Note: the PDK is modified. The flow below ran on IHP SG13G2 with a modified .lib file, in which the cells' delays, pin capacitances and power were randomly rescaled. The results are therefore not those of the original IHP SG13G2. The other PDK files (.lef, .gds, wire RC) are unchanged.

**src/rtl/counter_pkg.sv**
```systemverilog
// -----------------------------------------------------------------------------
// counter_pkg
//
// Shared definitions for the counter_N / carry_stage_m counting chain:
//   - chk_state_t : encoding of the carry-consistency checker state
//                   (IDLE=0, RUN=1, FAULT=2); this encoding is visible on the
//                   `state` port, so it must not be reordered.
//   - N_DEFAULT / M_DEFAULT : default moduli of the upstream and this stage.
//   - width_for() : bit width needed to hold the values 0..count-1 (minimum 1).
// -----------------------------------------------------------------------------
package counter_pkg;

   localparam int N_DEFAULT = 6;
   localparam int M_DEFAULT = 10;

   typedef enum logic [1:0] {
      CHK_IDLE  = 2'd0,
      CHK_RUN   = 2'd1,
      CHK_FAULT = 2'd2
   } chk_state_t;

   // Width of a counter that runs 0..count-1. A modulus of 1 still needs one
   // bit so the counter does not collapse to a zero-width vector.
   function automatic int width_for(input int count);
      int w;
      w = $clog2(count);
      if (w < 1) w = 1;
      return w;
   endfunction

endpackage : counter_pkg

```
**src/rtl/carry_checker.sv**
```systemverilog
// -----------------------------------------------------------------------------
// carry_checker
//
// Watches the upstream counter_N carry/count pair and flags any inconsistency.
// Once a fault is seen the checker stays in FAULT until reset; it never
// influences counting.
//
// Ports:
//   clk       in   clock, all state updates on the rising edge
//   reset     in   synchronous, active-high reset
//   enable    in   enable shared with counter_N
//   carry_in  in   upstream carry_out_N
//   count_in  in   upstream count_N (LW bits)
//   state     out  checker state (IDLE/RUN/FAULT), registered
//   fault     out  sticky error flag, registered, equals (state == FAULT)
// -----------------------------------------------------------------------------
module carry_checker
   import counter_pkg::*;
#(
   parameter int N  = N_DEFAULT,
   parameter int LW = 3
) (
   input  logic          clk,
   input  logic          reset,
   input  logic          enable,
   input  logic          carry_in,
   input  logic [LW-1:0] count_in,
   output chk_state_t    state,
   output logic          fault
);

   // Watchdog width: wd only has to reach N-1.
   localparam int WDW = width_for(N);

   localparam logic [LW-1:0]  LAST_CNT = LW'(N - 1);
   // One extra bit so count_in >= N works even when N == 2**LW.
   localparam logic [LW:0]    N_EXT    = (LW + 1)'(N);
   localparam logic [WDW-1:0] WD_LAST  = WDW'(N - 1);

   logic [WDW-1:0] wd;
   logic           violation;

   // Consistency conditions evaluated in the current cycle. With enable low
   // the upstream counter is frozen, so any carry at all is inconsistent.
   always_comb begin
      // NOTE: every signal assigned in always_comb gets a default first so no
      // path leaves it unassigned and no latch is inferred.
      violation = 1'b0;
      if (enable) begin
         violation = (carry_in  && (count_in != LAST_CNT))  // carry at wrong count
                  || (!carry_in && (count_in == LAST_CNT))  // missing carry
                  || ({1'b0, count_in} >= N_EXT)            // count out of range
                  || (!carry_in && (wd == WD_LAST));        // N cycles, no carry
      end else begin
         violation = carry_in;
      end
   end

   always_ff @(posedge clk) begin
      // NOTE: sequential state uses non-blocking assignments only, so every
      // register samples pre-edge values regardless of statement order.
      if (reset) begin
         state <= CHK_IDLE;
         fault <= 1'b0;
         wd    <= '0;
      end else begin
         // The watchdog starts from zero when the checker leaves IDLE, so the
         // first missing-carry window is a full N enabled cycles of RUN.
         if (enable && (state != CHK_IDLE)) begin
            if (carry_in) wd <= '0;
            else          wd <= wd + WDW'(1);
         end

         case (state)
            CHK_IDLE: begin
               if (enable) state <= CHK_RUN;
            end
            CHK_RUN: begin
               if (violation) begin
                  state <= CHK_FAULT;
                  fault <= 1'b1;
               end
            end
            CHK_FAULT: begin
               // Absorbing: only reset leaves FAULT.
            end
            default: begin
               // Unused encoding is itself an inconsistency.
               state <= CHK_FAULT;
               fault <= 1'b1;
            end
         endcase
      end
   end

endmodule : carry_checker

```
**src/rtl/carry_stage_m.sv**
```systemverilog
// -----------------------------------------------------------------------------
// carry_stage_m
//
// Second counting stage behind counter_N. Counts upstream carries modulo M,
// publishes a registered combined count total = count_hi*N + count_in, and
// produces a combinational carry so further stages chain with no latency.
// A carry_checker instance reports inconsistent upstream carry/count pairs.
//
// Ports:
//   clk          in   clock, all state updates on the rising edge
//   reset        in   synchronous, active-high reset
//   enable       in   enable shared with counter_N
//   carry_in     in   upstream carry_out_N
//   count_in     in   upstream count_N (LW bits)
//   count_hi     out  carry count 0..M-1 (HW bits), registered
//   total        out  registered count_hi*N + count_in (TW bits)
//   carry_out_M  out  combinational carry to the next stage
//   fault        out  sticky consistency error
//   state        out  checker state: IDLE=0, RUN=1, FAULT=2
// -----------------------------------------------------------------------------
module carry_stage_m
   import counter_pkg::*;
#(
   parameter int N  = N_DEFAULT,
   parameter int M  = M_DEFAULT,
   parameter int LW = 3,
   parameter int HW = 4,
   parameter int TW = 6
) (
   input  logic          clk,
   input  logic          reset,
   input  logic          enable,
   input  logic          carry_in,
   input  logic [LW-1:0] count_in,
   output logic [HW-1:0] count_hi,
   output logic [TW-1:0] total,
   output logic          carry_out_M,
   output logic          fault,
   output logic [1:0]    state
);

   localparam logic [HW-1:0] HI_LAST = HW'(M - 1);
   localparam logic [TW-1:0] N_T     = TW'(N);

   chk_state_t chk_state;
   logic       carry_qual;
   logic       hi_at_last;

   assign carry_qual  = enable && carry_in;
   assign hi_at_last  = (count_hi == HI_LAST);
   assign carry_out_M = carry_qual && hi_at_last;

   // High-order count and the combined total. Both are plain registers; the
   // checker result never gates counting.
   always_ff @(posedge clk) begin
      if (reset) begin
         count_hi <= '0;
         total    <= '0;
      end else begin
         if (carry_qual) begin
            if (hi_at_last) count_hi <= '0;
            else            count_hi <= count_hi + HW'(1);
         end
         // TW holds N*M-1, so the sum is computed at full output width.
         total <= TW'(count_hi) * N_T + TW'(count_in);
      end
   end

   carry_checker #(
      .N  (N),
      .LW (LW)
   ) u_checker (
      .clk      (clk),
      .reset    (reset),
      .enable   (enable),
      .carry_in (carry_in),
      .count_in (count_in),
      .state    (chk_state),
      .fault    (fault)
   );

   assign state = chk_state;

endmodule : carry_stage_m

```
**config.mk**
```make
export PLATFORM = ihp-sg13g2
export DESIGN_NAME = carry_stage_m
export DESIGN_NICKNAME = d
export VERILOG_FILES = /design/src/rtl/counter_pkg.sv /design/src/rtl/carry_checker.sv /design/src/rtl/carry_stage_m.sv
export SDC_FILE = /design/constraint.sdc
export NUM_CORES = 1
export LEC_CHECK = 0
export BUFFER_PORTS_ARGS = -buffer_cell sg13g2_buf_2
export CORE_ASPECT_RATIO = 0.9
export CORE_MARGIN = 24
export CORE_UTILIZATION = 29
export CTS_CLUSTER_DIAMETER = 200
export DETAILED_ROUTE_END_ITERATION = 16
export LIB_FILES = /design/modified/sg13g2_stdcell_typ_1p20V_25C.lib
export PLACE_DENSITY = 0.54
export SYNTH_ARGS = -nofsm -noshare
export SYNTH_HDL_FRONTEND = slang
export SYNTH_SLANG_ARGS = --single-unit
```
**constraint.sdc**
```tcl
create_clock -name clk -period 3.55 [get_ports clk]
set_input_delay 0 -clock clk [delete_from_list [all_inputs] [get_ports clk]]
set_output_delay 0 -clock clk [all_outputs]
set_load 0.02 [all_outputs]
```
**ihp-sg13g2_excerpts/config.mk**
```make
# Some lines of ihp-sg13g2/config.mk
# The design's config.mk overrides what is set with ?=.
export DONT_USE_CELLS += \
sg13g2_lgcp_1 \
sg13g2_sighold \
sg13g2_slgcp_1 \
sg13g2_dfrbp_2
export CORE_MARGIN ?= 17.5
export PLACE_DENSITY ?= 0.65
export MIN_ROUTING_LAYER    ?= Metal2
export MAX_ROUTING_LAYER    ?= Metal5
```
**ihp-sg13g2_excerpts/tech.lef**
```lef
# Some lines of ihp-sg13g2/lef/sg13g2_tech.lef
LAYER Metal2
  TYPE ROUTING ;
  DIRECTION VERTICAL ;
  PITCH 0.48 ;
  WIDTH 0.20 ;
END Metal2
LAYER Metal3
  TYPE ROUTING ;
  DIRECTION HORIZONTAL ;
  PITCH 0.42 ;
  WIDTH 0.20 ;
END Metal3
LAYER Metal4
  TYPE ROUTING ;
  DIRECTION VERTICAL ;
  PITCH 0.48 ;
  WIDTH 0.20 ;
END Metal4
LAYER Metal5
  TYPE ROUTING ;
  DIRECTION HORIZONTAL ;
  PITCH 0.42 ;
  WIDTH 0.20 ;
END Metal5
# Some lines of ihp-sg13g2/lef/sg13g2_stdcell.lef
SITE CoreSite
  CLASS CORE ;
  SIZE 0.48 BY 3.78 ;
END CoreSite
```
**ihp-sg13g2_excerpts/setRC.tcl**
```tcl
# Some lines of ihp-sg13g2/setRC.tcl
# Resistance in kohm and capacitance in pF, per um of wire. Final timing uses extracted values instead.
set_layer_rc -layer Metal2 -resistance 2.53519E-03 -capacitance 1.69121E-04
set_layer_rc -layer Metal3 -resistance 1.54329E-03 -capacitance 1.82832E-04
set_layer_rc -layer Metal4 -resistance 6.31424E-04 -capacitance 1.66454E-04
set_layer_rc -layer Metal5 -resistance 6.84051E-04 -capacitance 8.57431E-05
set_wire_rc -signal -resistance 2.07259E-03 -capacitance 1.73072E-04
set_wire_rc -clock -resistance 2.48603E-03 -capacitance 1.44812E-04
```
**ihp-sg13g2_excerpts/modified/cells.lib**
```liberty
/* modified .lib (not the original values) */
/* An excerpt, not the whole library; the values are the modified ones that the flow read. Cells:
   for some kinds of gate, the type with the most total area after synthesis of run 1. It also
   covers part of the worst setup path after synthesis of run 1. Some of that path's arcs have their
   delay table, with only the index points near the path's slews and loads. Of an arc's conditions,
   only those that set its delay on the path are kept. The other tables are samples, cut to their
   first index points. Everything else is left out. */
/* /design/modified/sg13g2_stdcell_typ_1p20V_25C.lib (modified) */
library (sg13g2_stdcell_typ_1p20V_25C) {
  delay_model : table_lookup;
  capacitive_load_unit (1,pf);
  leakage_power_unit : "1pW";
  time_unit : "1ns";
  voltage_unit : "1V";
  nom_voltage : 1.2;
  power_lut_template (POWER_7x7ds1) {
    variable_1 : input_transition_time;
    variable_2 : total_output_net_capacitance;
  }
  lu_table_template (TIMING_DELAY_7x7ds1) {
    variable_1 : input_net_transition;
    variable_2 : total_output_net_capacitance;
  }
  power_lut_template (passive_POWER_7x1ds1) {
    variable_1 : input_transition_time;
  }
  cell (sg13g2_a21o_1) {
    area : 12.7008;
    pin (X) {
      direction : "output";
      function : "((A1*A2)+B1)";
      timing () {
        related_pin : "A2";
        timing_sense : positive_unate;
        timing_type : combinational;
        when : "!B1";
        cell_fall (TIMING_DELAY_7x7ds1) {
          index_1 ("0.0186, 0.0966, 0.174, 0.3294");
          index_2 ("0.001, 0.0234");
          values ( \
            "0.119658, 0.196389", \
            "0.156847, 0.234361", \
            "0.182728, 0.26188", \
            "0.221352, 0.304128" \
          );
        }
      }
    }
    pin (A1) {
      direction : "input";
      capacitance : 0.00220124;
    }
    pin (A2) {
      direction : "input";
      capacitance : 0.00227395;
    }
    pin (B1) {
      direction : "input";
      capacitance : 0.00213162;
    }
  }
  cell (sg13g2_a21oi_1) {
    area : 9.072;
    cell_leakage_power : 149.965;
    pin (Y) {
      direction : "output";
      function : "!((A1*A2)+B1)";
      internal_power () {
        related_pin : "B1";
        rise_power (POWER_7x7ds1) {
          index_1 ("0.0186, 0.0966, 0.174");
          index_2 ("0.001, 0.0234, 0.039");
          values ( \
            "0.00182997, 0.00219508, 0.0021614", \
            "0.00178146, 0.00199201, 0.0020312", \
            "0.00190712, 0.00192954, 0.0019781" \
          );
        }
      }
    }
    pin (A1) {
      direction : "input";
      capacitance : 0.00244128;
    }
    pin (A2) {
      direction : "input";
      capacitance : 0.00247009;
    }
    pin (B1) {
      direction : "input";
      capacitance : 0.00233141;
    }
  }
  cell (sg13g2_and3_1) {
    area : 12.7008;
    cell_leakage_power : 173.061;
    pin (X) {
      direction : "output";
      function : "(A*B*C)";
      timing () {
        related_pin : "A";
        timing_sense : positive_unate;
        timing_type : combinational;
        cell_rise (TIMING_DELAY_7x7ds1) {
          index_1 ("0.0186, 0.0966, 0.174");
          index_2 ("0.001, 0.0234");
          values ( \
            "0.120467, 0.221781", \
            "0.163078, 0.265076", \
            "0.194098, 0.298153" \
          );
        }
      }
    }
    pin (A) {
      direction : "input";
      capacitance : 0.00192715;
    }
    pin (B) {
      direction : "input";
      capacitance : 0.00191095;
    }
    pin (C) {
      direction : "input";
      capacitance : 0.00191708;
    }
  }
  cell (sg13g2_buf_8) {
    area : 23.5872;
    cell_leakage_power : 477.956;
    pin (X) {
      direction : "output";
      function : "A";
      timing () {
        related_pin : "A";
        timing_sense : positive_unate;
        timing_type : combinational;
        cell_rise (TIMING_DELAY_7x7ds1) {
          index_1 ("0.174, 0.3294");
          index_2 ("0.001, 0.1872");
          values ( \
            "0.199886, 0.328293", \
            "0.259996, 0.395945" \
          );
        }
      }
    }
    pin (A) {
      direction : "input";
      capacitance : 0.00890841;
    }
  }
  cell (sg13g2_dfrbpq_1) {
    area : 48.9888;
    cell_leakage_power : 347.151;
    pin (Q) {
      direction : "output";
      function : "IQ";
      timing () {
        related_pin : "CLK";
        timing_sense : non_unate;
        timing_type : rising_edge;
        cell_rise (TIMING_DELAY_7x7ds1) {
          index_1 ("0.0186, 0.0966");
          index_2 ("0.0234, 0.039");
          values ( \
            "0.336765, 0.402605", \
            "0.394747, 0.460764" \
          );
        }
      }
    }
    pin (CLK) {
      direction : "input";
      capacitance : 0.00199417;
      internal_power () {
        rise_power (passive_POWER_7x1ds1) {
          index_1 ("0.0186, 0.0966, 0.174");
          values ( \
            "0.00950025, 0.00916803, 0.00919073" \
          );
        }
      }
    }
    pin (D) {
      direction : "input";
      capacitance : 0.00102213;
    }
    pin (RESET_B) {
      direction : "input";
      capacitance : 0.0036624;
    }
    ff (IQ,IQN) {
      clear : "RESET_B'";
      clocked_on : "CLK";
      next_state : "D";
    }
  }
  cell (sg13g2_inv_1) {
    area : 5.4432;
    cell_leakage_power : 40.322;
    pin (Y) {
      direction : "output";
      function : "!(A)";
      timing () {
        related_pin : "A";
        timing_sense : negative_unate;
        timing_type : combinational;
        cell_rise (TIMING_DELAY_7x7ds1) {
          index_1 ("0.0186, 0.0966, 0.174");
          index_2 ("0.001, 0.0234");
          values ( \
            "0.0316696, 0.130741", \
            "0.0613434, 0.196164", \
            "0.0761673, 0.247986" \
          );
        }
      }
    }
    pin (A) {
      direction : "input";
      capacitance : 0.00235131;
    }
  }
  cell (sg13g2_mux2_1) {
    area : 18.144;
    cell_leakage_power : 251.266;
    pin (X) {
      direction : "output";
      function : "(!S*A0)+(S*A1)";
      timing () {
        related_pin : "A0";
        timing_sense : positive_unate;
        timing_type : combinational;
        cell_rise (TIMING_DELAY_7x7ds1) {
          index_1 ("0.0186, 0.0966");
          index_2 ("0.001, 0.0234");
          values ( \
            "0.113533, 0.215019", \
            "0.164568, 0.266532" \
          );
        }
      }
    }
    pin (A0) {
      direction : "input";
      capacitance : 0.00275274;
    }
    pin (A1) {
      direction : "input";
      capacitance : 0.00285576;
    }
    pin (S) {
      direction : "input";
      capacitance : 0.00499981;
    }
  }
  cell (sg13g2_nand3b_1) {
    area : 12.7008;
    cell_leakage_power : 108.964;
    pin (Y) {
      direction : "output";
      function : "!(!A_N*B*C)";
      timing () {
        related_pin : "C";
        timing_sense : negative_unate;
        timing_type : combinational;
        cell_fall (TIMING_DELAY_7x7ds1) {
          index_1 ("0.0186, 0.0966");
          index_2 ("0.001, 0.0234");
          values ( \
            "0.0692699, 0.225758", \
            "0.098005, 0.260994" \
          );
        }
      }
    }
    pin (A_N) {
      direction : "input";
      capacitance : 0.00195585;
    }
    pin (B) {
      direction : "input";
      capacitance : 0.00261632;
    }
    pin (C) {
      direction : "input";
      capacitance : 0.00263106;
    }
  }
  cell (sg13g2_nor2_1) {
    area : 7.2576;
    cell_leakage_power : 74.6312;
    pin (Y) {
      direction : "output";
      function : "!(A+B)";
      internal_power () {
        related_pin : "B";
        rise_power (POWER_7x7ds1) {
          index_1 ("0.0186, 0.0966, 0.174");
          index_2 ("0.001, 0.0234");
          values ( \
            "0.00178203, 0.00211535", \
            "0.00171549, 0.00191327", \
            "0.00183842, 0.00189563" \
          );
        }
      }
    }
    pin (A) {
      direction : "input";
      capacitance : 0.00237173;
    }
    pin (B) {
      direction : "input";
      capacitance : 0.00227687;
    }
  }
  cell (sg13g2_nor3_1) {
    area : 9.072;
    pin (Y) {
      direction : "output";
      function : "!(A+B+C)";
      timing () {
        related_pin : "C";
        timing_sense : negative_unate;
        timing_type : combinational;
        cell_fall (TIMING_DELAY_7x7ds1) {
          index_1 ("0.0966, 0.174, 0.3294");
          index_2 ("0.001, 0.0234");
          values ( \
            "0.0564338, 0.142137", \
            "0.0711743, 0.183007", \
            "0.089486, 0.243831" \
          );
        }
      }
    }
    pin (A) {
      direction : "input";
      capacitance : 0.00234856;
    }
    pin (B) {
      direction : "input";
      capacitance : 0.00235736;
    }
    pin (C) {
      direction : "input";
      capacitance : 0.00226103;
    }
  }
  cell (sg13g2_o21ai_1) {
    area : 9.072;
    cell_leakage_power : 117.775;
    pin (Y) {
      direction : "output";
      function : "!((A1+A2)*B1)";
      timing () {
        related_pin : "A1";
        timing_sense : negative_unate;
        timing_type : combinational;
        cell_rise (TIMING_DELAY_7x7ds1) {
          index_1 ("0.0186, 0.0966");
          index_2 ("0.001, 0.0234, 0.039");
          values ( \
            "0.0755309, 0.252699, 0.374012", \
            "0.107744, 0.289316, 0.410949" \
          );
        }
      }
    }
    pin (A1) {
      direction : "input";
      capacitance : 0.00300068;
    }
    pin (A2) {
      direction : "input";
      capacitance : 0.00297313;
    }
    pin (B1) {
      direction : "input";
      capacitance : 0.00285657;
    }
  }
  cell (sg13g2_or3_1) {
    area : 12.7008;
    cell_leakage_power : 125.581;
    pin (X) {
      direction : "output";
      function : "(A+B+C)";
      timing () {
        related_pin : "A";
        timing_sense : positive_unate;
        timing_type : combinational;
        cell_rise (TIMING_DELAY_7x7ds1) {
          index_1 ("0.0186, 0.0966");
          index_2 ("0.001, 0.0234");
          values ( \
            "0.111683, 0.228701", \
            "0.182415, 0.300115" \
          );
        }
      }
    }
    pin (A) {
      direction : "input";
      capacitance : 0.00199756;
    }
    pin (B) {
      direction : "input";
      capacitance : 0.00194628;
    }
    pin (C) {
      direction : "input";
      capacitance : 0.00185037;
    }
  }
  cell (sg13g2_tiehi) {
    area : 7.2576;
    cell_leakage_power : 48.7755;
    pin (L_HI) {
      direction : "output";
      function : "1";
    }
  }
  cell (sg13g2_xnor2_1) {
    area : 14.5152;
    cell_leakage_power : 120.756;
    pin (Y) {
      direction : "output";
      function : "!(A^B)";
      timing () {
        related_pin : "A";
        timing_sense : non_unate;
        timing_type : combinational;
        cell_rise (TIMING_DELAY_7x7ds1) {
          index_1 ("0.0186, 0.0966, 0.174");
          index_2 ("0.001, 0.0234, 0.039");
          values ( \
            "0.0598357, 0.205057, 0.303982", \
            "0.0901316, 0.240441, 0.339767", \
            "0.108952, 0.271004, 0.371187" \
          );
        }
      }
    }
    pin (A) {
      direction : "input";
      capacitance : 0.00455365;
    }
    pin (B) {
      direction : "input";
      capacitance : 0.00412153;
    }
  }
}
```
(results with the modified .lib)
# ---- After elaboration in Yosys (flattened, before gate mapping)
# Cells that the tools add are included.
dict set report word_totals {
  ff_bits 16
  latchBits 0
  ramBits 0
  mem_bits_ro 0
  in_bits 7
  output_inout_bits 14
  word_cells 43
  mem_count 0
}
dict set report op_classes {
  n_addsub 3
  n_mul 1
  div 0
  n_lt_le_gt_ge 1
  eq_ne 8
  shift 0
  n_mux 8
  n_bitwise 2
  reduce_logical 15
}
# cell n
set ops {}
lappend ops {{6-bit by 3-bit adder with 6-bit output} 1}
lappend ops {{3-bit equality test, second input constant} 2}
lappend ops {{1-bit logical AND} 6}
lappend ops {{2-bit case mux with 3 select lines} 1}
lappend ops {{4-bit by 2-bit multiplier with 5-bit output, second input constant} 1}
lappend ops {{4-bit by 1-bit adder with 4-bit output, second input constant} 1}
lappend ops {{4-bit equality test, second input constant} 1}
lappend ops {{2-bit two-way mux} 2}
lappend ops {{4-bit two-way mux} 1}
lappend ops {{3-bit by 1-bit adder with 3-bit output, second input constant} 1}
lappend ops {{3-bit greater-or-equal comparator, second input constant} 1}
lappend ops {{1-bit logical OR} 3}
lappend ops {{3-bit two-way mux} 1}
lappend ops {{3-bit != test, second input constant} 1}
lappend ops {{3-bit AND reduction} 1}
lappend ops {{2-bit by 1-bit equality test with 1-bit output, second input constant} 1}
lappend ops {{2-bit equality test, second input constant} 1}
lappend ops {{2-bit logical NOT} 1}
lappend ops {{1-bit two-way mux} 2}
lappend ops {{2-bit by 1-bit != test with 1-bit output, second input constant} 1}
lappend ops {{2-bit != test, second input constant} 1}
lappend ops {{1-bit inverter} 2}
lappend ops {{1-bit case mux with 2 select lines} 1}
lappend ops {{2-bit AND reduction} 1}
lappend ops {{3 further kinds} 3}

# ---- Longest topological paths before layout
# Gate-level depths: netlist of run 1.
dict set report depth {
  word_depth 8
  ltp_mapped 5
  mapped_depth_nobuf 4
}

# ---- Modules after synthesis
# Synthesis of run 1 repeated with hierarchy kept, for this count alone.
dict set report hier_totals {
  cells_unflattened 105
  hier_area_um2 1618.4
}
# module instances cells_per_inst area_per_inst_um2 seq_area_each_um2
set by_module_without_submodules {}
lappend by_module_without_submodules {carry_stage_m 1 67 1037.8 489.9}
lappend by_module_without_submodules {carry_checker 1 38 580.6 293.9}

# ---- Least setup slack after synthesis of run 1
# No wires, ideal clock.
dict set report synth_path {
  kind {register to register}
  startpoint {register count_hi[0]}
  endpoint {register total[4]}
  setup_time_ns 0.191
  arrival_ns 1.140
  required_ns 3.359
  setup_slack_ns 2.219
  stages_incl_launch_ff 6
  n_path_buf 1
  period_less_slack_ns 1.331
  path_cell_list {dfrbpq_1 buf_8 nand3b_1 a21o_1 a221oi_1 nor3_1}
}
dict set report synth_between {
  elab_chain_len 2
}
# element line
set synth_lines {}
lappend synth_lines {{from (decl)} carry_stage_m.sv:35} ;# output logic [HW-1:0] count_hi,
lappend synth_lines {{from (signal assigned)} carry_stage_m.sv:62} ;# else count_hi <= count_hi + HW'(1);
lappend synth_lines {{4-bit by 2-bit multiplier with 5-bit output} carry_stage_m.sv:65} ;# total <= TW'(count_hi) * N_T + TW'(count_in);
lappend synth_lines {{6-bit by 3-bit adder with 6-bit output} carry_stage_m.sv:65}
lappend synth_lines {{to (signal assigned)} carry_stage_m.sv:65}
lappend synth_lines {{to (decl)} carry_stage_m.sv:36} ;# output logic [TW-1:0] total,
# No other way between the ends.
# A chain may end at the register's enable or synchronous reset.

# ---- Final worst setup path of run 1
dict set report layout_path {
  startpoint {register count_hi[2]}
  endpoint {output port carry_out_M}
}
dict set report layout_between {
  elab_chain_len 2
}
# element line
set layout_lines {}
lappend layout_lines {{4-bit equality test} carry_stage_m.sv:50} ;# assign hi_at_last = (count_hi == HI_LAST);
lappend layout_lines {{1-bit logical AND} carry_stage_m.sv:51} ;# assign carry_out_M = carry_qual && hi_at_last;
lappend layout_lines {{to (decl)} carry_stage_m.sv:37} ;# output logic carry_out_M,
# No other way between the ends.

# ---- Use of the excerpt's cells after synthesis of run 1
# cell n total_area_um2
set synth_cells_by_type {}
lappend synth_cells_by_type {dfrbpq_1 16 783.8}
lappend synth_cells_by_type {a21oi_1 14 127.0}
lappend synth_cells_by_type {nor2_1 14 101.6}
lappend synth_cells_by_type {o21ai_1 11 99.8}
lappend synth_cells_by_type {nor3_1 6 54.4}
lappend synth_cells_by_type {nand3b_1 4 50.8}
lappend synth_cells_by_type {inv_1 9 49.0}
lappend synth_cells_by_type {buf_8 2 47.2}
lappend synth_cells_by_type {xnor2_1 2 29.0}
lappend synth_cells_by_type {and3_1 2 25.4}
lappend synth_cells_by_type {or3_1 2 25.4}
lappend synth_cells_by_type {mux2_1 1 18.1}
lappend synth_cells_by_type {a21o_1 1 12.7}
lappend synth_cells_by_type {tiehi 1 7.3}
lappend synth_cells_by_type {{types not in the excerpt (11)} 34 335.6}
lappend synth_cells_by_type {{all cells} 119 1767.2}

# ---- Worst setup path after synthesis of run 1, arc by arc
# No wires, ideal clock.
dict set report synth_path_start {
  kind {register to register}
  launch_clk_at_ns 0.0000
}
# cell arc edges in_slew_ns output_load_pF cell_delay_ns t_out_ns
set synth_path_arcs {}
lappend synth_path_arcs {dfrbpq_1 CLK->Q rise->rise 0.0000 0.0361 0.3766 0.3766}
lappend synth_path_arcs {buf_8 A->X rise->rise 0.2342 0.0279 0.2421 0.6188}
lappend synth_path_arcs {nand3b_1 C->Y rise->fall 0.0628 0.0096 0.1468 0.7656}
lappend synth_path_arcs {a21o_1 A2->X fall->fall 0.1512 0.0024 0.1799 0.9455}
lappend synth_path_arcs {a221oi_1 B1->Y fall->rise 0.0327 0.0023 0.1334 1.0789}
lappend synth_path_arcs {nor3_1 C->Y rise->fall 0.1204 0.0010 0.0611 1.1400}
dict set report synth_path_end {
  arrival_ns 1.1400
  required_ns 3.3586
  setup_slack_ns 2.2186
}

(results with the modified .lib)
==> qor.csv, run 1 <==
metric;value;unit
most area-consuming cells after synthesis;dfrbpq_1 (44%), a21oi_1 (7.2%), nor2_1 (5.7%);
fmax;574;MHz
DR vias;923;
wire length on Metal2;1950;um
setup slack at placement;2000;ps
Leak Pwr;182;nW
Worst Path Required;3550;ps
crit-path leading delay family;buffers and inverters;
worst setup margin;1810;ps
Synth Flop Type;dfrbpq_1;
Slew Viols, Final;0;
worst-skew pair later-pin latency;330;ps
Worst R2R Path Depth;6;
Crit. End Element;output pin;
H-tree depth;2;
most used cell, CP;buf_1;
commonest non-fill, non-tap cell in the layout;buf_2;
worst rel slew slack;88.4;%
hold path depth;4;
Fillers;372;
slowest CP cell;dfrbpq_1;
Worst-path clk slew;60;ps
total wire length;3390;um
pwr dens;151;nW/um2
RSZ-0062 raised after global routing;false;
NetSw;0.0000619;W
layout cell share with drive strength beyond 1;15.0;%
initial antenna violation count;0;
wire length on Metal4;57;um
Setup Buffers After CTS;0;
CP arrival;1740;ps
core area;5580;um2
setup total negative slack;0;ps
final clock skew;5.30;ps
total gr overflow;0;
# DRC;0;
Gate power share;10.7;%
Die Wd;130;um
Distinct cells, synth;25;
First DRT Iteration DRCs;56;
Switching Fraction;18.8;%
Final Hold Fails;0;
CTS tree;built;
status;finished clean;
clk sinks;16;
max-fanout violation count;0;
DPL Wire Length;2670;um
Initial Util;31.6;%
Ys Warns;1;
worst hold start;count_in[2];
GRT Util Overall;3.14;%
RR Endpoint;total[4];
R2R Setup Slk;1970;ps
drt wl/cell;20.3;um
final period utilization;49.1;%
Post-Syn Instances;119;
Worst Max-Slew Pin Slew;290;ps
WP depth;5;
tap cells;0;
Syn-to-layout area delta;23.3;%
clock share of power;22.6;%
DIE AREA;15900;um2
post-synth top area share;44.4;%
Root Buffer;buf_4;
vias in the first global route;920;
Seq cells post-synth;16;
Resized cells post-CTS;0;
Crit Path Category;reg -> out;
worst vdd ir;728;uV
Final Power;0.000330;W
Startpoint Class;register;
largest buffer count on any clock path;2;
Final Core Density;39.0;%
GPL Wtd Cong;0.489;
Hold WS;36.5;ps
# nets final;176;
sequential cell area fraction in the yosys report;44.4;%
Int Pwr;0.000268;W
worst hold path type;in -> reg;
Avg Inst Size Synth;14.9;um2
Sequential Power Share;66.7;%
Vias/cell;5.53;
Hold-fix buffers, CTS;3;
post-synth top area cell;dfrbpq_1;
RR Startpoint;count_hi[2];
post-synthesis cell area;1770;um2
Crit Path Max Fanout;7;
CP max stage delay;300;ps
Setup Viol. Count Final;0;
Port-buffer cells;20;
most frequent cells in the layout;buf_2 (20), dfrbpq_1 (16), tiehi (16);
Tmin final;1740;ps
I/O pin cnt;21;
Die Ht;122;um
largest net degree at the start of global routing;9;
FP Rows;18;
ANT cells;0;
crit-path cells;buf_1 -> buf_1 -> nand2b_1 -> nor3_1 -> buf_2;
CP Buf/Inv Count;3;
CTS buffer count;5;
hold path endpoint;total[2];
1st-pass router iterations;4;
DRT antenna net count;0;
Metal3 WL;1390;um
first-pass GRT wire length;5510;um
Max-Cap Viols;0;
-- final cells by class --
type / count / area, um2 / area share, %
inverter: 9 / 49.0 / 2.25
timing repair buffer: 33 / 303 / 13.9
clock buffer: 5 / 72.6 / 3.33
sequential: 16 / 784 / 36.0
tie: 16 / 116 / 5.33
multi-input combinational: 88 / 855 / 39.2
-- power groups by stage --
stage | logic, W | clock network, W | registers [W]
floorplan | 0.0000166 | 0 | 0.000228
global placement | 0.0000335 | 0 | 0.000224
detailed placement | 0.0000340 | 0 | 0.000224
CTS | 0.0000356 | 0.0000792 | 0.000220
global route | 0.0000405 | 0.0000865 | 0.000220
finish | 0.0000353 | 0.0000747 | 0.000220
-- worst reg2reg max path: stages, from the launching register on --
cell	delay (ps)
dfrbpq_1	310
buf_1	240
buf_1	310
nor2b_1	200
nor2_1	70
a221oi_1	180
nor3_1	80
-- Yosys cell counts (2+ instances only) --
| master | number |
|---|---|
| a21oi_1 | 14 |
| a221oi_1 | 3 |
| a22oi_1 | 2 |
| and2_1 | 2 |
| and3_1 | 2 |
| buf_2 | 2 |
| buf_8 | 2 |
| dfrbpq_1 | 16 |
| inv_1 | 9 |
| nand2_1 | 5 |
| nand2b_1 | 5 |
| nand3_1 | 3 |
| nand3b_1 | 4 |
| nand4_1 | 4 |
| nor2_1 | 14 |
| nor2b_1 | 5 |
| nor3_1 | 6 |
| o21ai_1 | 11 |
| or3_1 | 2 |
| xnor2_1 | 2 |
| xor2_1 | 2 |
-- worst max path at each step --
stage                     start           to  slack (ps)
floorplan           count_hi[0]     total[4]        2220
global placement    count_hi[1]     total[3]        2020
detailed placement  count_hi[0]     total[4]        2000
CTS                 count_hi[2]  carry_out_M        1790
global route        count_hi[2]  carry_out_M        1650
finish              count_hi[2]  carry_out_M        1810
-- metal layers --
layer	up-vias	global-route usage (%)	part of all wire [%]
Metal5	-	0	0
Metal4	0	0	1.7
Metal3	14	4.78	41
Metal2	404	8.28	57
Metal1	505	-	-
-- logic make-up after synthesis --
kind of cell	share of synthesized area [%]
buffers and inverters	6.88
DFF	44.4
other	0.411
muxes	1.03
xor gates and xnor gates	3.29
AOI/OAI and AO/OA	17.2
and+or+nand+nor	26.8
-- sequential cells by signal (all words and copies together) (netlist names) --
register,flops
total,6
count_hi,4
u_checker.wd,3
u_checker.state,2
u_checker.fault,1
-- per-stage QoR --
step	instances	area, um2
2_1_floorplan	134	1880
3_3_place_gp	159	2060
3_5_place_dp	159	2060
4_1_cts	167	2180
5_1_grt	167	2180
6_report	167	2180
(Power assumes the default switching activity.)
==> inputs of run 2 (changes only) <==
--- a/config.mk
+++ b/config.mk
@@ -5,6 +5,7 @@
 export SDC_FILE = /design/constraint.sdc
 export NUM_CORES = 1
 export LEC_CHECK = 0
+export ABC_AREA = 1
 export BUFFER_PORTS_ARGS = -buffer_cell sg13g2_buf_2
 export CORE_ASPECT_RATIO = 0.9
 export CORE_MARGIN = 24
@@ -12,7 +13,7 @@
 export CTS_CLUSTER_DIAMETER = 200
 export DETAILED_ROUTE_END_ITERATION = 16
 export LIB_FILES = /design/modified/sg13g2_stdcell_typ_1p20V_25C.lib
-export PLACE_DENSITY = 0.54
+export PLACE_DENSITY = 0.55
 export SYNTH_ARGS = -nofsm -noshare
 export SYNTH_HDL_FRONTEND = slang
 export SYNTH_SLANG_ARGS = --single-unit
==> constraint.sdc (replaced) <==
create_clock -name clk -period 1.8 [get_ports clk]
set_input_delay 0 -clock clk [delete_from_list [all_inputs] [get_ports clk]]
set_output_delay 0 -clock clk [all_outputs]
set_load 0.02 [all_outputs]
(results with the modified .lib)
==> run 2 against run 1 <==
Non-clock buffer count fell by 5. Hold slack improved by 120 ps. Highest routed layer unchanged. Flip-flop and latch count unchanged. Critical path depth unchanged.
==> qor.csv, run 2 <==
metric;value;unit
vias in the first global route;782;
Final Power;0.000642;W
mux cell area share after synthesis;0;%
I/O pin cnt;21;
pwr dens;320;nW/um2
Crit Path Category;in -> reg;
Largest Register;total;
synth cell count leaders;dfrbpq_1 (16), nor2_1 (15), inv_1 (13);
Worst R2R Path Depth;7;
total gr overflow;0;
CP arrival;1610;ps
most area-consuming cells after synthesis;dfrbpq_1 (51%), nor2_1 (7.1%), nor3_1 (5.9%);
worst hold path type;in -> reg;
First DRT Iteration DRCs;33;
Setup Viol. Count Final;0;
Setup Buffers After CTS;0;
Slew Viols, Final;0;
Crit Path Max Fanout;5;
drt wl/cell;18.2;um
status;finished clean;
H-tree depth;2;
DIE AREA;14600;um2
Startpoint Class;primary input;
first-pass GRT wire length;4560;um
RSZ-0062 raised after global routing;false;
DR vias;772;
setup total negative slack;0;ps
crit-path leading delay family;buffers and inverters;
RR Endpoint;count_hi[3];
most frequent cells in the layout;buf_2 (20), dfrbpq_1 (16), tiehi (16);
largest net degree at the start of global routing;9;
tap cells;0;
R2R Setup Slk;410;ps
Leak Pwr;157;nW
# nets final;161;
fmax;679;MHz
post-synthesis simple-gate area fraction;28.3;%
Ys Warns;1;
CP max stage delay;660;ps
RR Startpoint;count_hi[0];
post-synthesis cell area;1540;um2
CTS tree;built;
Seq cells post-synth;16;
Crit. End Element;register;
Max-Cap Viols;0;
worst vdd ir;2930;uV
Port-buffer cells;20;
largest buffer count on any clock path;2;
DRT antenna net count;0;
max reg flops;6;
critical path launch point;enable;
max-fanout violation count;0;
commonest non-fill, non-tap cell in the layout;buf_2;
post-synth top area cell;dfrbpq_1;
Worst Path Required;1940;ps
ANT cells;0;
Die Wd;125;um
Tmin final;1470;ps
Worst Max-Slew Pin Slew;204;ps
Final Core Density;40.9;%
Syn-to-layout area delta;30.5;%
CP Buf/Inv Count;3;
Critical Path End;count_hi[0];
post-synth top area share;51.0;%
WP depth;5;
Root Buffer;buf_4;
# DRC;0;
Final Hold Fails;0;
Worst-path clk slew;60;ps
core area;4900;um2
GPL Wtd Cong;0.477;
DPL Wire Length;2220;um
slowest CP cell;dlygate4sd3_1;
Compound-Gate Fraction of Synth Area;9.92;%
total wire length;2770;um
crit-path cells;dlygate4sd3_1 -> buf_2 -> a21oi_1 -> dlygate4sd3_1 -> nor3_1;
Synth Flop Type;dfrbpq_1;
Resized cells post-CTS;0;
CTS buffer count;5;
Post-Syn Instances;105;
Die Ht;117;um
worst-skew pair later-pin latency;330;ps
sequential cell area fraction in the yosys report;51.0;%
Distinct cells, synth;20;
worst rel slew slack;91.9;%
clk sinks;16;
most used cell, CP;dlygate4sd3_1;
XOR/XNOR Fraction of Synth Area;4.72;%
layout cell share with drive strength beyond 1;21.7;%
Avg Inst Size Synth;14.6;um2
Largest regs;total: 6 flops, count_hi: 4 flops, u_checker.wd: 3 flops;
Vias/cell;5.08;
count leader, synth;dfrbpq_1;
1st-pass router iterations;4;
initial antenna violation count;0;
final clock skew;7.70;ps
GRT Util Overall;2.94;%
FP Rows;17;
Initial Util;31.3;%
final period utilization;81.8;%
largest family of logic cells by synthesized area;simple AND/OR/NAND/NOR gates;
Hold-fix buffers, CTS;6;
[run 2: tightest hold or removal path, cell delays in order]
cell     delay [ps]
buf_2           100
o21ai_1          50
nand2_1          50
nand2_1          40
nand2_1          70
a21oi_1          90
nor3_1           50
[run 2: report_power, final]
group          internal [W]  switching, W
combinational     0.0000255     0.0000374
sequential         0.000426    0.00000565
clock             0.0000746     0.0000725
[run 2: worst min path at each step]
stage	from	slack [ps]	to	depth (start not counted)
6_report	count_in[2]	150	u_checker.state[1]	7
5_1_grt	count_in[2]	190	u_checker.state[1]	7
4_1_cts	count_in[2]	130	u_checker.state[1]	7
3_5_place_dp	reset	290	total[5]	2
3_3_place_gp	count_in[0]	280	total[0]	3
2_1_floorplan	reset	80	u_checker.wd[2]	1
[run 2: cell families (layout without fill, tap and decap cells)]
family	count (synthesis)	in the layout
DFF	16	16
other	1	16
xor gates and xnor gates	5	5
and+or+nand+nor	52	52
buffers and inverters	15	47
AOI/OAI and AO/OA	16	16
[run 2: routing by layer]
layer   wire, um  GRT usage, %  vias up
Metal5         0             0        -
Metal3      1130          4.37       23
Metal4        68             0        0
Metal2      1570          7.80      324
Metal1         -             -      425
[run 2: final cells by class]
type,instances,area [um2]
sequential,16,784
timing repair buffer,28,294
multi-input combinational,73,660
inverter,14,78.0
fill,318,2900
clock buffer,5,72.6
tie,16,116
[run 2: metrics by stage]
stage	instance area, um2	hold WS (ps)	std cells	worst slack [ps]
finish	2000	153	152	328
global route	2000	187	152	248
CTS	2000	135	152	336
detailed placement	1830	292	141	469
global placement	1830	280	141	534
floorplan	1650	82.1	120	580
